==> src/rtl/ts_null_inserter.sv <==
// Turns a gapped, show-ahead FIFO stream into a continuous 188-byte TS stream.
// A packet is passed only when it is fully buffered; otherwise a null packet is sent.
module ts_null_inserter #(
  parameter int          PKT_LEN  = 188,
  parameter logic [12:0] NULL_PID = 13'h1FFF,
  parameter int          USEDW_W  = 9
) (
  input  logic               clk_27,
  input  logic               RST,
  input  logic               EN,
  input  logic [7:0]         FIFO_Q,
  input  logic               FIFO_EMPTY,
  input  logic [USEDW_W-1:0] FIFO_USEDW,
  output logic               FIFO_RDREQ,
  output logic [7:0]         DATA_OUT,
  output logic               D_VALID_OUT,
  output logic               P_SYNC_OUT,
  output logic               SYNC_LOST,
  output logic [31:0]        NULL_CNT,
  output logic [15:0]        DROP_CNT,
  output logic [15:0]        UNDERRUN_CNT
);

  localparam int         BC_W       = $clog2(PKT_LEN);
  localparam logic [7:0] SYNC_BYTE  = 8'h47;
  localparam logic [7:0] STUFF_BYTE = 8'hFF;

  typedef enum logic [1:0] {
    S_IDLE = 2'd0,
    S_PASS = 2'd1,
    S_NULL = 2'd2
  } state_t;

  state_t          state, state_nxt;
  logic [BC_W-1:0] bc;
  logic [3:0]      cc;
  logic            underran;
  logic            last_byte, boundary, pass_ok;
  logic [7:0]      byte_p0;
  logic            vld_p0, sync_p0, hunt, ur_hit;

  function automatic logic [31:0] sat_inc32(input logic [31:0] v);
    return (&v) ? v : v + 32'd1;
  endfunction

  function automatic logic [15:0] sat_inc16(input logic [15:0] v);
    return (&v) ? v : v + 16'd1;
  endfunction

  function automatic logic [7:0] null_byte(input logic [BC_W-1:0] pos, input logic [3:0] cnt);
    case (pos)
      BC_W'(0): return SYNC_BYTE;
      BC_W'(1): return {3'b000, NULL_PID[12:8]};
      BC_W'(2): return NULL_PID[7:0];
      BC_W'(3): return {4'h1, cnt};
      default:  return STUFF_BYTE;
    endcase
  endfunction

  assign last_byte = (bc == BC_W'(PKT_LEN - 1));
  assign boundary  = (state == S_IDLE) || last_byte;
  // Only a sync byte at the head with a whole packet behind it is worth passing.
  assign pass_ok   = !FIFO_EMPTY && (FIFO_Q == SYNC_BYTE) &&
                     (32'(FIFO_USEDW) >= 32'(PKT_LEN));

  always_ff @(posedge clk_27 or negedge RST) begin
    if (!RST) state <= S_IDLE;
    else      state <= state_nxt;
  end

  always_comb begin
    state_nxt = state;
    if (boundary) begin
      if (!EN)          state_nxt = S_IDLE;
      else if (pass_ok) state_nxt = S_PASS;
      else              state_nxt = S_NULL;
    end
  end

  always_comb begin
    FIFO_RDREQ = 1'b0;
    byte_p0    = 8'h00;
    vld_p0     = 1'b0;
    sync_p0    = 1'b0;
    hunt       = 1'b0;
    ur_hit     = 1'b0;
    case (state)
      S_PASS: begin
        vld_p0  = 1'b1;
        sync_p0 = (bc == '0);
        // Once the FIFO runs dry the rest of the packet is stuffed, even if data reappears.
        if (FIFO_EMPTY || underran) begin
          byte_p0 = STUFF_BYTE;
          ur_hit  = !underran;
        end else begin
          FIFO_RDREQ = 1'b1;
          byte_p0    = FIFO_Q;
        end
      end
      S_NULL: begin
        vld_p0     = 1'b1;
        sync_p0    = (bc == '0);
        byte_p0    = null_byte(bc, cc);
        hunt       = !FIFO_EMPTY && (FIFO_Q != SYNC_BYTE);
        FIFO_RDREQ = hunt;
      end
      default: ;
    endcase
  end

  // Stage p0 -> registered outputs and status counters
  always_ff @(posedge clk_27 or negedge RST) begin
    if (!RST) begin
      bc           <= '0;
      cc           <= 4'h0;
      underran     <= 1'b0;
      DATA_OUT     <= 8'h00;
      D_VALID_OUT  <= 1'b0;
      P_SYNC_OUT   <= 1'b0;
      SYNC_LOST    <= 1'b0;
      NULL_CNT     <= 32'd0;
      DROP_CNT     <= 16'd0;
      UNDERRUN_CNT <= 16'd0;
    end else begin
      bc          <= boundary ? '0 : bc + BC_W'(1);
      DATA_OUT    <= byte_p0;
      D_VALID_OUT <= vld_p0;
      P_SYNC_OUT  <= sync_p0;
      if (boundary)    underran <= 1'b0;
      else if (ur_hit) underran <= 1'b1;
      if (state == S_NULL && last_byte) cc <= cc + 4'h1;
      if (state == S_NULL && bc == '0)  NULL_CNT <= sat_inc32(NULL_CNT);
      if (hunt)   DROP_CNT     <= sat_inc16(DROP_CNT);
      if (ur_hit) UNDERRUN_CNT <= sat_inc16(UNDERRUN_CNT);
      if (state == S_PASS && bc == '0) SYNC_LOST <= 1'b0;
      else if (hunt)                   SYNC_LOST <= 1'b1;
    end
  end

endmodule
==> config.mk <==
export PLATFORM = ihp-sg13g2
export DESIGN_NAME = ts_null_inserter
export DESIGN_NICKNAME = d
export VERILOG_FILES = /design/src/rtl/ts_null_inserter.sv
export SDC_FILE = /design/constraint.sdc
export NUM_CORES = 1
export LEC_CHECK = 0
export ABC_AREA = 1
export BUFFER_PORTS_ARGS = -buffer_cell sg13g2_buf_2
export CAP_MARGIN = 20
export CORE_ASPECT_RATIO = 0.75
export CORE_MARGIN = 20
export CORE_UTILIZATION = 45
export DETAILED_ROUTE_END_ITERATION = 8
export PLACE_DENSITY = 0.69
export SLEW_MARGIN = 10
export SYNTH_ARGS = -nofsm -noshare
export SYNTH_HDL_FRONTEND = slang
export SYNTH_SLANG_ARGS = --single-unit
==> constraint.sdc <==
create_clock -name clk_27 -period 2.6 [get_ports clk_27]
set_input_delay 0.26 -clock clk_27 [delete_from_list [all_inputs] [get_ports clk_27]]
set_output_delay 0.26 -clock clk_27 [all_outputs]
set_load 0.05 [all_outputs]
; ---- Word-level counts from Yosys, hierarchy flattened
; Index checks and enable logic that the tools add are counted.
[totals]
register_bits = 90
input_bits = 21
out_inout_bits = 76
[classes]
n_addsub = 5
n_lt_le_gt_ge = 1
n_eq_ne = 7
mux = 17
n_bitwise = 3
reduce_logical = 21
[ops]
columns = operator, n
row1 = $add 16x1->16 const B, 2
row2 = $add 32x1->32 const B, 1
row3 = $reduce_and 16->1, 2
row4 = $reduce_and 32->1, 1
row5 = $pmux 8 s3, 1
row6 = $mux 8, 2
row7 = $pmux 8 s2, 1
row8 = $mux 1, 10
row9 = $ge 9x8->1 const B, 1
row10 = $add 8x1->8 const B, 1
row11 = $eq 8x1->1 const B, 1
row12 = $eq 8x2->1 const B, 1
row13 = $eq 8x7->1 const B, 1
row14 = $eq 8x8->1 const B, 1
row15 = $logic_not 8->1, 1
row16 = $ne 8x7->1 const B, 1
row17 = $logic_and 1x1->1, 6
row18 = $reduce_and 2->1, 3
row19 = $add 4x1->4 const B, 1
row20 = $mux 2, 2
row21 = $reduce_bool 2->1, 2
row22 = $not 1->1, 3
row23 = $eq 2x1->1 const B, 1
row24 = $eq 2x2->1 const B, 1
row25 = other kinds (5), 7

; ---- Longest topological paths before layout
; Gate-level depths: netlist of the first run.
[depth]
depth_word = 5
depth_mapped = 17
mapped_depth_nobuf = 17

; ---- Worst setup path before layout of the first run
; No wires, ideal clock.
[synth_path]
kind = register -> register
from = register NULL_CNT[0]
to = register NULL_CNT[22]
arrival_time_ns = 1.943
required_ns = 2.472
slack_ns = 0.529
path_stages_with_launch = 15
period_less_slack_ns = 2.071
cell_sequence = dfrbpq_1 -> nand2_2 -> nor3_2 -> nand4_1 -> nor3_2 -> nand4_1 -> nor3_2 -> nand4_1 -> nor3_2 -> nand4_1 -> nand2_1 -> buf_8 -> buf_8 -> nand2_1 -> o21ai_1
[synth_via]
elab_chain_len = 3
[synth_rtl]
columns = element, line
row1 = "start, declared", 19  ; output logic [31:0] NULL_CNT,
row2 = "start signal, assigned", 132  ; if (state == S_NULL && bc == '0) NULL_CNT <= sat_inc32(NULL_CNT);
row3 = "parallel branches: the longest is 3 deep, another holds $add 32x1->32", --
; Parallel ways; which one is timed is not known.
; A chain may end at the register's enable or synchronous reset.

; ---- Final worst setup path of the first run
[layout_path]
from = register NULL_CNT[0]
to = register NULL_CNT[6]
; Same word-level chain as after synthesis.

==> PnR_summary.wiki, run 1 <==
{| class="wikitable"
! Metric !! Value
|-
| Share of cells above drive strength 1 || 20.6%
|-
| Count of max-cap constraint violations || 0
|-
| Post-route cell area || 9500 um2
|-
| Post-synthesis cell type with the largest combined area || dfrbpq_1
|-
| Standard cell area after detailed placement || 8720 um2
|-
| Num ports || 97
|-
| I/O Buffers || 94
|-
| Total CTS buffers || 17
|-
| Leakage power figure || 509 nW
|-
| Aggregate negative setup slack || 0 ps
|-
| Startpoint Class || flop
|-
| Slew @ Worst Pin || 347 ps
|-
| Endpoint class of the critical path || flop
|-
| First-pass GRT wire length || 22400 um
|-
| Post-route insts no fill || 598
|-
| DRT Metal2 WL || 7560 um
|-
| Residual overflow from global routing || 0
|-
| Routed Wire Length || 14200 um
|-
| Hold bufs inserted after CTS || 0
|-
| Status || finished, violations left
|-
| Violations in the final reports || max-fanout violations
|-
| Metal3 Routed Length || 6440 um
|-
| Number of standard cells after synthesis || 463
|-
| Clock net sink count || 90
|-
| GRT Total Usage || 6.57%
|-
| Initial antenna violation count || 0
|-
| Final ANT Viol Nets || 0
|-
| Dpl cells || 575
|-
| Setup skew after layout || 3.21 ps
|-
| Routed length per instance || 23.8 um
|-
| Register bit total from synthesis || 90
|-
| Most common flop cell mapped by yosys || dfrbpq_1
|-
| Post-synth top cells || 90 x dfrbpq_1, 78 x nand2_1, 53 x inv_1, 38 x o21ai_1, 37 x nor2_1
|-
| Number of iterations in the first detailed-routing pass || 4
|-
| Count of buffering cells on the critical path with inverters included || 2
|-
| Largest net degree at the start of global routing || 17
|-
| Number of global-route vias before repair || 3619
|-
| Cells resized by post-CTS repair || 0
|-
| Setup repair after global routing missed its margin || no
|-
| Critical path arrival || 2380 ps
|-
| Slew Limit Fails || 0
|-
| Final period demand of the worst path || 2210 ps
|-
| Critical-path cell list || nand2_2 -> nor3_2 -> nand4_1 -> nor3_2 -> nand4_1 -> nor3_2 -> nand4_1 -> nor3_2 -> nand4_1 -> nand2_1 -> buf_2 -> buf_1 -> nand2_1 -> o21ai_1
|-
| Maximum vdd drop || 4720 uV
|-
| Share of the cycle needed by the critical path after routing || 85.1%
|-
| Area grow syn2layout || 21.6%
|-
| Fraction of the yosys area taken by sequential cells || 56.4%
|-
| Post-detail-place hpwl || 11200 um
|-
| Power density cells || 342 nW/um2
|-
| Path class of the lowest-slack min-delay path || in2reg
|-
| Cell types occupying the most area after synthesis || dfrbpq_1 56%, nand2_1 7.2%, xnor2_1 6.5%
|-
| Distinct cell type count after synthesis || 26
|-
| Std cell rows || 29
|-
| Metal4 WL post-DR || 223 um
|-
| CTS Root Buffer Type || buf_8
|-
| Multi-input gate area in the final layout || 2970 um2
|-
| Total number of H-tree levels || 4
|-
| Top cell family by delay on the critical path || simple AND/OR/NAND/NOR gates
|-
| Top cell type's share of synthesized area || 56.4%
|-
| RePlAce Congestion || 0.534
|-
| Number of antenna repair diodes || 0
|-
| Later-pin clock latency in the skew report || 290 ps
|-
| Synth Area per Inst || 16.9 um2
|-
| Max-slew headroom at the worst pin || 86.2%
|-
| Max frequency || 0.452 GHz
|-
| Final hold violation count || 0
|-
| Maximum fanout count along the critical path || 8
|-
| Area taken by flip-flops and latches || 4410 um2
|-
| Number of failing setup endpoints in the final timing report || 0
|-
| Number of tap instances || 0
|-
| Clock transition at the registers of the reported paths || 30 ps
|-
| CP max-delay cell || dfrbpq_1
|-
| Leading cell type by number of instances after synthesis || dfrbpq_1
|-
| Post-route DRC violation count || 0
|-
| Kind of critical path || reg2reg
|-
| Number of nets at the end of the flow || 615
|-
| Die area || 29600 um2
|-
| Post-CTS repair timing setup buffer count || 0
|-
| Max stage delay on crit path || 230 ps
|-
| Data required time at the worst endpoint || 2770 ps
|-
| Maximum root-to-sink buffer count || 2
|-
| Mapped Area || 7820 um2
|-
| TritonCTS clock tree || built
|-
| Max-fanout violation count || 1
|-
| Overall via count from detail_route || 3395
|-
| Number of inserted filler cells in the final layout || 878
|-
| Ys Warns || 1
|-
| Initial Utilization || 47.0%
|-
| Die width || 192 um
|-
| Std-Cell Core Area || 16600 um2
|-
| Vias per std cell || 5.68
|-
| Die Y || 154 um
|-
| Synth Net Count || 484
|-
| Number of DRC violations after detailed-routing iteration 0 || 187
|}
-- sequential cells by signal (all words and copies together), names as in the netlist --
name,flops
NULL_CNT,32
bc,8
DATA_OUT,8
SYNC_LOST,1
underran,1
UNDERRUN_CNT,16
P_SYNC_OUT,1
DROP_CNT,16
D_VALID_OUT,1
state,2
cc,4
-- metrics by stage --
stage          total power [mW]  hold WS (ps)  setup slack [ps]  util, %
2_1_floorplan              1.89           259               529        -
3_3_place_gp               1.92           275               439     52.5
3_5_place_dp               1.92           283               396     52.5
4_1_cts                    3.27           152               374     57.2
5_1_grt                    3.31           176               104     57.2
6_report                   3.25           165               389     57.2
-- worst reg2reg max path: stages (launching register included) --
cell and delay [ps]:
dfrbpq_1 230, nand2_2 90, nor3_2 130, nand4_1 190, nor3_2 100, nand4_1 150, nor3_2 110, nand4_1 220
nor3_2 160, nand4_1 140, nand2_1 120, buf_2 160, buf_1 180, nand2_1 80, o21ai_1 40
-- final timing paths --
check,start,to,slack (ps),cells after the start
max,NULL_CNT[0]$_DFFE_PN0P_,NULL_CNT[6]$_DFFE_PN0P_,390,14
max reg2reg,NULL_CNT[0]$_DFFE_PN0P_,NULL_CNT[6]$_DFFE_PN0P_,390,14
min,EN,state[1]$_DFFE_PN0P_,170,3
min reg2reg,cc[3]$_DFFE_PN0P_,cc[3]$_DFFE_PN0P_,290,1
max in group asynchronous,RST,NULL_CNT[0]$_DFFE_PN0P_,1650,4
min in group asynchronous,RST,DROP_CNT[6]$_DFFE_PN0P_,210,1
-- report_power, final --
part | total, mW | internal, mW | switching (mW)
clock network | 1.34 | 0.926 | 0.415
registers | 1.85 | 1.85 | 0.00296
logic | 0.0509 | 0.0164 | 0.0345
total | 3.25 | 2.79 | 0.452
-- per-layer routing --
layer | vias to the layer above | track usage (%) | part of all wire, %
Metal1 | 1835 | - | -
Metal2 | 1508 | 16.1 | 53
Metal3 | 50 | 10.7 | 45
Metal4 | 2 | 0 | 1.6
Metal5 | - | 0 | 0.0070
-- cells by family after synthesis --
| logic type | Yosys count | share of synthesized area (%) |
|---|---|---|
| flip-flops | 90 | 56.4 |
| XOR/XNOR | 47 | 8.73 |
| AND/OR/NAND/NOR | 199 | 21.7 |
| buffers and inverters | 63 | 5.66 |
| AO/OA/AOI/OAI | 64 | 7.50 |
-- area by class of cell --
| class | count | area share, % |
|---|---|---|
| inverters | 53 | 3.04 |
| multi-input cells | 310 | 31.2 |
| flip-flops and latches | 90 | 46.4 |
| clock buffers | 17 | 7.88 |
| clock inverters | 6 | 0.344 |
| repair buffers | 122 | 11.1 |
-- placed cells by master (no fill, tap or decap), types with 2 or more instances in the layout --
| cell type | instances |
|---|---|
| xor2_1 | 12 |
| inv_1 | 59 |
| buf_1 | 27 |
| nor4_1 | 5 |
| nand3_1 | 17 |
| nand2b_1 | 9 |
| dfrbpq_1 | 90 |
| and3_1 | 2 |
| nor2b_1 | 13 |
| buf_2 | 95 |
| and2_1 | 3 |
| nand2_2 | 2 |
| buf_16 | 16 |
| a21oi_1 | 24 |
| o21ai_1 | 38 |
| nor3_2 | 7 |
| nor2_1 | 37 |
| nand4_1 | 8 |
| xnor2_1 | 35 |
| nor3_1 | 14 |
| nand2_1 | 78 |
Note: power is estimated with default switching activity, not from simulation.
==> run 2, diff against run 1 <==
Clock period 2.6 ns to 2.75 ns, I/O delays scaled along.
==> PnR_summary.wiki, run 2 (same netlist as run 1, synthesis figures left out) <==
{| class="wikitable"
! Metric !! Value
|-
| Status || finished, violations left (unchanged)
|-
| Violations in the final reports || max-fanout violations (unchanged)
|-
| Final hold violation count || 0 (unchanged)
|-
| Power density cells || 323 nW/um2 (was 342 nW/um2)
|-
| Number of antenna repair diodes || 0 (unchanged)
|-
| Maximum root-to-sink buffer count || 2 (unchanged)
|-
| Die Y || 154 um (unchanged)
|-
| RePlAce Congestion || 0.534 (about the same)
|-
| Largest register FFs || 32 (unchanged)
|-
| Later-pin clock latency in the skew report || 300 ps (was 290 ps)
|-
| Post-route cell area || 9510 um2 (was 9500 um2)
|-
| Total number of H-tree levels || 4 (unchanged)
|-
| Number of iterations in the first detailed-routing pass || 4 (unchanged)
|-
| Post-layout utilization of the core || 57.2% (about the same)
|-
| Metal3 Routed Length || 6640 um (was 6440 um)
|-
| Setup repair after global routing missed its margin || no (unchanged)
|-
| Endpoint class of the critical path || flop (unchanged)
|-
| Die width || 192 um (unchanged)
|-
| Standard cell area after detailed placement || 8730 um2 (was 8720 um2)
|-
| Max-fanout violation count || 1 (unchanged)
|-
| Hold bufs inserted after CTS || 0 (unchanged)
|-
| Count of buffering cells on the critical path with inverters included || 2 (unchanged)
|-
| Final period demand of the worst path || 2340 ps (was 2210 ps)
|-
| Top cell family by delay on the critical path || simple AND/OR/NAND/NOR gates (unchanged)
|-
| Top library cells by usage in the layout, fill and taps aside || 96 x buf_2, 90 x dfrbpq_1, 78 x nand2_1, 59 x inv_1, 38 x o21ai_1 (was 95 x buf_2, 90 x dfrbpq_1, 78 x nand2_1, 59 x inv_1, 38 x o21ai_1)
|-
| Path class of the lowest-slack min-delay path || in2reg (unchanged)
|-
| Startpoint Class || flop (unchanged)
|-
| Critical path arrival || 2500 ps (was 2380 ps)
|-
| Setup skew after layout || 10.9 ps (was 3.21 ps)
|-
| Routed Wire Length || 14100 um (was 14200 um)
|-
| Overall via count from detail_route || 3380 (was 3395)
|-
| CP max-delay cell || nand4_1 (was dfrbpq_1)
|-
| Aggregate negative setup slack || 0 ps (unchanged)
|-
| Number of tap instances || 0 (unchanged)
|-
| Maximum vdd drop || 5720 uV (was 4720 uV)
|-
| Residual overflow from global routing || 0 (unchanged)
|-
| Die area || 29600 um2 (unchanged)
|-
| Slew Limit Fails || 0 (unchanged)
|-
| Clock transition at the registers of the reported paths || 30 ps (about the same)
|-
| Registers with the highest flip-flop counts || NULL_CNT (32), DROP_CNT (16), UNDERRUN_CNT (16) (unchanged)
|-
| Cells resized by post-CTS repair || 0 (unchanged)
|-
| DRT Metal2 WL || 7370 um (was 7560 um)
|-
| Worst reg-to-reg setup slack || 410 ps (was 390 ps)
|-
| Std cell rows || 29 (unchanged)
|-
| Kind of critical path || reg2reg (unchanged)
|-
| Critical-path cell list || nand2_2 -> nor3_2 -> nand4_1 -> nor3_2 -> nand4_1 -> nor3_2 -> nand4_1 -> nor3_2 -> nand4_1 -> nand2_1 -> buf_2 -> buf_8 -> nand2_1 -> o21ai_1 (was nand2_2 -> nor3_2 -> nand4_1 -> nor3_2 -> nand4_1 -> nor3_2 -> nand4_1 -> nor3_2 -> nand4_1 -> nand2_1 -> buf_2 -> buf_1 -> nand2_1 -> o21ai_1)
|-
| Metal4 WL post-DR || 130 um (was 223 um)
|-
| Vias per std cell || 5.67 (was 5.68)
|-
| Post-CTS repair timing setup buffer count || 0 (unchanged)
|-
| Data required time at the worst endpoint || 2910 ps (was 2770 ps)
|-
| Total CTS buffers || 17 (unchanged)
|-
| Post-route DRC violation count || 0 (unchanged)
|-
| Max-slew headroom at the worst pin || 85.2% (was 86.2%)
|-
| CTS Root Buffer Type || buf_8 (unchanged)
|-
| I/O Buffers || 94 (unchanged)
|-
| Number of global-route vias before repair || 3644 (was 3619)
|-
| Num ports || 97 (unchanged)
|-
| Final ANT Viol Nets || 0 (unchanged)
|-
| Max frequency || 0.428 GHz (was 0.452 GHz)
|-
| Std-Cell Core Area || 16600 um2 (unchanged)
|-
| First-pass GRT wire length || 22800 um (was 22400 um)
|-
| Share of the cycle needed by the critical path after routing || 85.0% (was 85.1%)
|-
| Number of DRC violations after detailed-routing iteration 0 || 163 (was 187)
|-
| GRT Total Usage || 6.68% (was 6.57%)
|-
| Post-detail-place hpwl || 11200 um (about the same)
|-
| Reg with most FFs || NULL_CNT (unchanged)
|-
| Commonest non-fill, non-tap cell in the layout || buf_2 (unchanged)
|-
| Number of failing setup endpoints in the final timing report || 0 (unchanged)
|-
| Leakage power figure || 500 nW (was 509 nW)
|-
| Clock net sink count || 90 (unchanged)
|-
| Initial antenna violation count || 0 (unchanged)
|-
| Number of nets at the end of the flow || 613 (was 615)
|-
| Maximum fanout count along the critical path || 8 (unchanged)
|-
| Routed length per instance || 23.7 um (was 23.8 um)
|-
| Area grow syn2layout || 21.6% (about the same)
|-
| Slew @ Worst Pin || 370 ps (was 347 ps)
|-
| TritonCTS clock tree || built (unchanged)
|-
| Share of cells above drive strength 1 || 21.0% (was 20.6%)
|-
| Max stage delay on crit path || 280 ps (was 230 ps)
|-
| Count of max-cap constraint violations || 0 (unchanged)
|-
| Largest net degree at the start of global routing || 17 (unchanged)
|-
| Initial Utilization || 47.0% (unchanged)
|}
-- run 2: cell count changes in the layout (fill, tap and decap cells not counted) --
cell	delta
buf_1	-4
buf_2	+1
buf_8	+1
-- run 2: report_power, final --
part | internal [mW] | switching [mW]
logic | 0.0155 | 0.0327
clock network | 0.876 | 0.396
registers | 1.75 | 0.00285
total | 2.64 | 0.431
-- run 2: metal layers --
layer   GRT usage, %  share of wire, %  up-vias
Metal4             0              0.92        0
Metal1             -                 -     1827
Metal5             0                 0        -
Metal2          15.8                52     1524
Metal3          11.3                47       29
-- run 2: final cells by class --
cell class / instances / area, um2
multi-input combinational: 310 / 2970
inverter: 53 / 288
clock buffer: 17 / 749
timing repair buffer: 120 / 1060
fill: 899 / 7120
sequential: 90 / 4410
clock inverter: 6 / 32.7
-- run 2: per-stage QoR --
stage	power [mW]	cells	worst slack, ps	hold WS (ps)
after global placement	1.82	573	448	275
after global routing	3.14	596	43.9	151
final	3.07	596	412	174
after detailed placement	1.82	573	434	283
after CTS	3.10	596	383	154
after floorplan	1.78	463	679	259
-- run 2: path summary, 6_finish.rpt --
| kind | from | endpoint | cells past startpoint |
|---|---|---|---|
| hold / removal | EN | state[1]$_DFFE_PN0P_ | 3 |
| min in group asynchronous | RST | NULL_CNT[22]$_DFFE_PN0P_ | 1 |
| setup reg to reg | NULL_CNT[0]$_DFFE_PN0P_ | NULL_CNT[19]$_DFFE_PN0P_ | 14 |
| setup / recovery | NULL_CNT[0]$_DFFE_PN0P_ | NULL_CNT[19]$_DFFE_PN0P_ | 14 |
| max in group asynchronous | RST | UNDERRUN_CNT[9]$_DFFE_PN0P_ | 4 |
| hold reg to reg | cc[3]$_DFFE_PN0P_ | cc[3]$_DFFE_PN0P_ | 1 |
-- run 2: worst register-to-register path: stages, from the launching register on --
cell      delay, ps
dfrbpq_1        230
nand2_2          90
nor3_2          140
nand4_1         280
nor3_2          130
nand4_1         150
nor3_2          120
nand4_1         230
nor3_2          160
nand4_1         150
nand2_1         160
buf_2           170
buf_8           110
nand2_1          50
o21ai_1          40
==> run 3, diff against run 2 <==
==> constraint.sdc (replaced) <==
create_clock -name clk_27 -period 2.75 [get_ports clk_27]
set_input_delay 0.1375 -clock clk_27 [delete_from_list [all_inputs] [get_ports clk_27]]
set_output_delay 0.1375 -clock clk_27 [all_outputs]
set_load 0.05 [all_outputs]
==> PnR_summary.wiki, run 3 (same netlist as run 1, synthesis figures left out) <==
{| class="wikitable"
! Metric !! Value
|-
| Status || finished, violations left (unchanged)
|-
| Violations in the final reports || max-fanout violations (unchanged)
|-
| Maximum vdd drop || 11600 uV (was 5720 uV)
|-
| Post-detail-place hpwl || 11400 um (was 11200 um)
|-
| Largest net degree at the start of global routing || 17 (unchanged)
|-
| Initial Utilization || 47.0% (unchanged)
|-
| Post-route DRC violation count || 0 (unchanged)
|-
| Overall via count from detail_route || 3408 (was 3380)
|-
| Number of DRC violations after detailed-routing iteration 0 || 166 (was 163)
|-
| Routed Wire Length || 14300 um (was 14100 um)
|-
| Hold Slack || 43.8 ps (was 174 ps)
|-
| Endpoint class of the critical path || flop (unchanged)
|-
| Final hold violation count || 0 (unchanged)
|-
| Hold bufs inserted after CTS || 0 (unchanged)
|-
| Switching component of the power || 429 uW (was 431 uW)
|-
| Count of cells along the worst hold path || 3 (unchanged)
|-
| Number of nets at the end of the flow || 615 (was 613)
|-
| Vias per std cell || 5.70 (was 5.67)
|-
| Std-Cell Core Area || 16600 um2 (unchanged)
|-
| Max stage delay on crit path || 280 ps (about the same)
|-
| GRT Total Usage || 6.63% (was 6.68%)
|-
| Std cell rows || 29 (unchanged)
|-
| Final period demand of the worst path || 2430 ps (was 2340 ps)
|-
| Leakage power figure || 500 nW (about the same)
|-
| Share of the cycle needed by the critical path after routing || 88.3% (was 85.0%)
|-
| Total number of H-tree levels || 4 (unchanged)
|-
| Routed length per instance || 23.9 um (was 23.7 um)
|-
| Slew Limit Fails || 0 (unchanged)
|-
| Registers with the highest flip-flop counts || NULL_CNT (32), DROP_CNT (16), UNDERRUN_CNT (16) (unchanged)
|-
| Startpoint Class || flop (unchanged)
|-
| Number of failing setup endpoints in the final timing report || 0 (unchanged)
|-
| Combinational fraction of design power || 1.6% (about the same)
|-
| Largest register FFs || 32 (unchanged)
|-
| Maximum fanout count along the critical path || 8 (unchanged)
|-
| Commonest non-fill, non-tap cell in the layout || buf_2 (unchanged)
|-
| Switching Fraction || 14.0% (about the same)
|-
| Die width || 192 um (unchanged)
|-
| Clock power frac || 41.3% (was 41.4%)
|-
| Number of global-route vias before repair || 3581 (was 3644)
|-
| Sum of internal, switching and leakage power || 3.07 mW (about the same)
|-
| First-pass GRT wire length || 22700 um (was 22800 um)
|-
| Reg with most FFs || NULL_CNT (unchanged)
|-
| CTS Root Buffer Type || buf_8 (unchanged)
|-
| Critical path arrival || 2590 ps (was 2500 ps)
|-
| Max frequency || 0.412 GHz (was 0.428 GHz)
|-
| Total CTS buffers || 17 (unchanged)
|-
| Post-CTS repair timing setup buffer count || 0 (unchanged)
|-
| Path class of the lowest-slack min-delay path || in2reg (unchanged)
|-
| Final ANT Viol Nets || 0 (unchanged)
|-
| Number of tap instances || 0 (unchanged)
|-
| Area grow syn2layout || 21.6% (about the same)
|-
| I/O Buffers || 94 (unchanged)
|-
| RePlAce Congestion || 0.536 (was 0.534)
|-
| Max-fanout violation count || 1 (unchanged)
|-
| Die area || 29600 um2 (unchanged)
|-
| Total internal power || 2.64 mW (about the same)
|-
| TritonCTS clock tree || built (unchanged)
|-
| Slew @ Worst Pin || 312 ps (was 370 ps)
|-
| Num ports || 97 (unchanged)
|-
| Top library cells by usage in the layout, fill and taps aside || 96 x buf_2, 90 x dfrbpq_1, 78 x nand2_1, 59 x inv_1, 38 x o21ai_1 (unchanged)
|-
| Die Y || 154 um (unchanged)
|-
| Share of cells above drive strength 1 || 20.7% (was 21.0%)
|-
| Reg power frac || 57.1% (was 57.0%)
|-
| Post-route worst setup slack || 322 ps (was 412 ps)
|-
| Clock transition at the registers of the reported paths || 30 ps (about the same)
|-
| Residual overflow from global routing || 0 (unchanged)
|-
| Kind of critical path || reg2reg (unchanged)
|-
| Maximum root-to-sink buffer count || 2 (unchanged)
|-
| Setup repair after global routing missed its margin || no (unchanged)
|-
| Initial antenna violation count || 0 (unchanged)
|-
| Number of antenna repair diodes || 0 (unchanged)
|-
| Clock net sink count || 90 (unchanged)
|-
| Setup skew after layout || 10.2 ps (was 10.9 ps)
|-
| Aggregate negative setup slack || 0 ps (unchanged)
|-
| Number of iterations in the first detailed-routing pass || 4 (unchanged)
|-
| R2R depth || 14 (unchanged)
|-
| Data required time at the worst endpoint || 2910 ps (about the same)
|-
| Count of max-cap constraint violations || 0 (unchanged)
|-
| Power density cells || 323 nW/um2 (about the same)
|-
| CP max-delay cell || nand4_1 (unchanged)
|-
| Cells resized by post-CTS repair || 0 (unchanged)
|-
| Dpl cells || 575 (was 573)
|-
| Later-pin clock latency in the skew report || 290 ps (was 300 ps)
|-
| Critical-path cell list || nand2_2 -> nor3_2 -> nand4_1 -> nor3_2 -> nand4_1 -> nor3_2 -> nand4_1 -> nor3_2 -> nand4_1 -> nand2_1 -> buf_2 -> buf_1 -> nand2_1 -> o21ai_1 (was nand2_2 -> nor3_2 -> nand4_1 -> nor3_2 -> nand4_1 -> nor3_2 -> nand4_1 -> nor3_2 -> nand4_1 -> nand2_1 -> buf_2 -> buf_8 -> nand2_1 -> o21ai_1)
|-
| Pre-CTS worst setup slack || 339 ps (was 434 ps)
|-
| Max-slew headroom at the worst pin || 87.5% (was 85.2%)
|-
| Post-route insts no fill || 598 (was 596)
|}
run 3: cell count changes in the layout (fill, tap and decap cells not counted):
| cell | change |
|---|---|
| buf_8 | -1 |
| buf_1 | +3 |
run 3: critical path, delay by kind of cell, from the launching register on:
family | cells | cell delay (ps)
AND/OR/NAND/NOR | 11 | 1690
buffers and inverters | 2 | 330
flip-flops | 1 | 230
AO/OA/AOI/OAI | 1 | 50
run 3: final timing paths:
kind	startpoint	end	slack [ps]
min reg2reg	DROP_CNT[12]$_DFFE_PN0P_	DROP_CNT[12]$_DFFE_PN0P_	290
max	NULL_CNT[0]$_DFFE_PN0P_	NULL_CNT[10]$_DFFE_PN0P_	320
max reg2reg	NULL_CNT[0]$_DFFE_PN0P_	NULL_CNT[10]$_DFFE_PN0P_	320
min in group asynchronous	RST	NULL_CNT[20]$_DFFE_PN0P_	60
max in group asynchronous	RST	UNDERRUN_CNT[6]$_DFFE_PN0P_	1970
min	EN	state[1]$_DFFE_PN0P_	40
run 3: final cells by class:
type,count,area (um2)
clock buffer,17,749
clock inverter,6,32.7
fill,915,7120
inverter,53,288
multi-input combinational,310,2970
sequential,90,4410
timing repair buffer,122,1060
run 3: power groups by stage:
stage	Clock, mW	Sequential, mW	Combinational [mW]
floorplan	0	1.78	0.00512
CTS	1.28	1.75	0.0495
global placement	0	1.77	0.0478
global route	1.33	1.75	0.0531
detailed placement	0	1.77	0.0490
finish	1.27	1.75	0.0487
run 3: metal layers:
metal   routed length (um)  up-vias  track usage, %
Metal4                 160        2               0
Metal1                   -     1828               -
Metal3                6540       39            10.9
Metal5                   2        -               0
Metal2                7600     1539            16.2
run 3: through the flow:
step | utilization (%) | instance area, um2
after floorplan | - | 7820
after global placement | 52.5 | 8720
after detailed placement | 52.5 | 8720
after CTS | 57.2 | 9510
after global routing | 57.2 | 9510
final | 57.2 | 9510
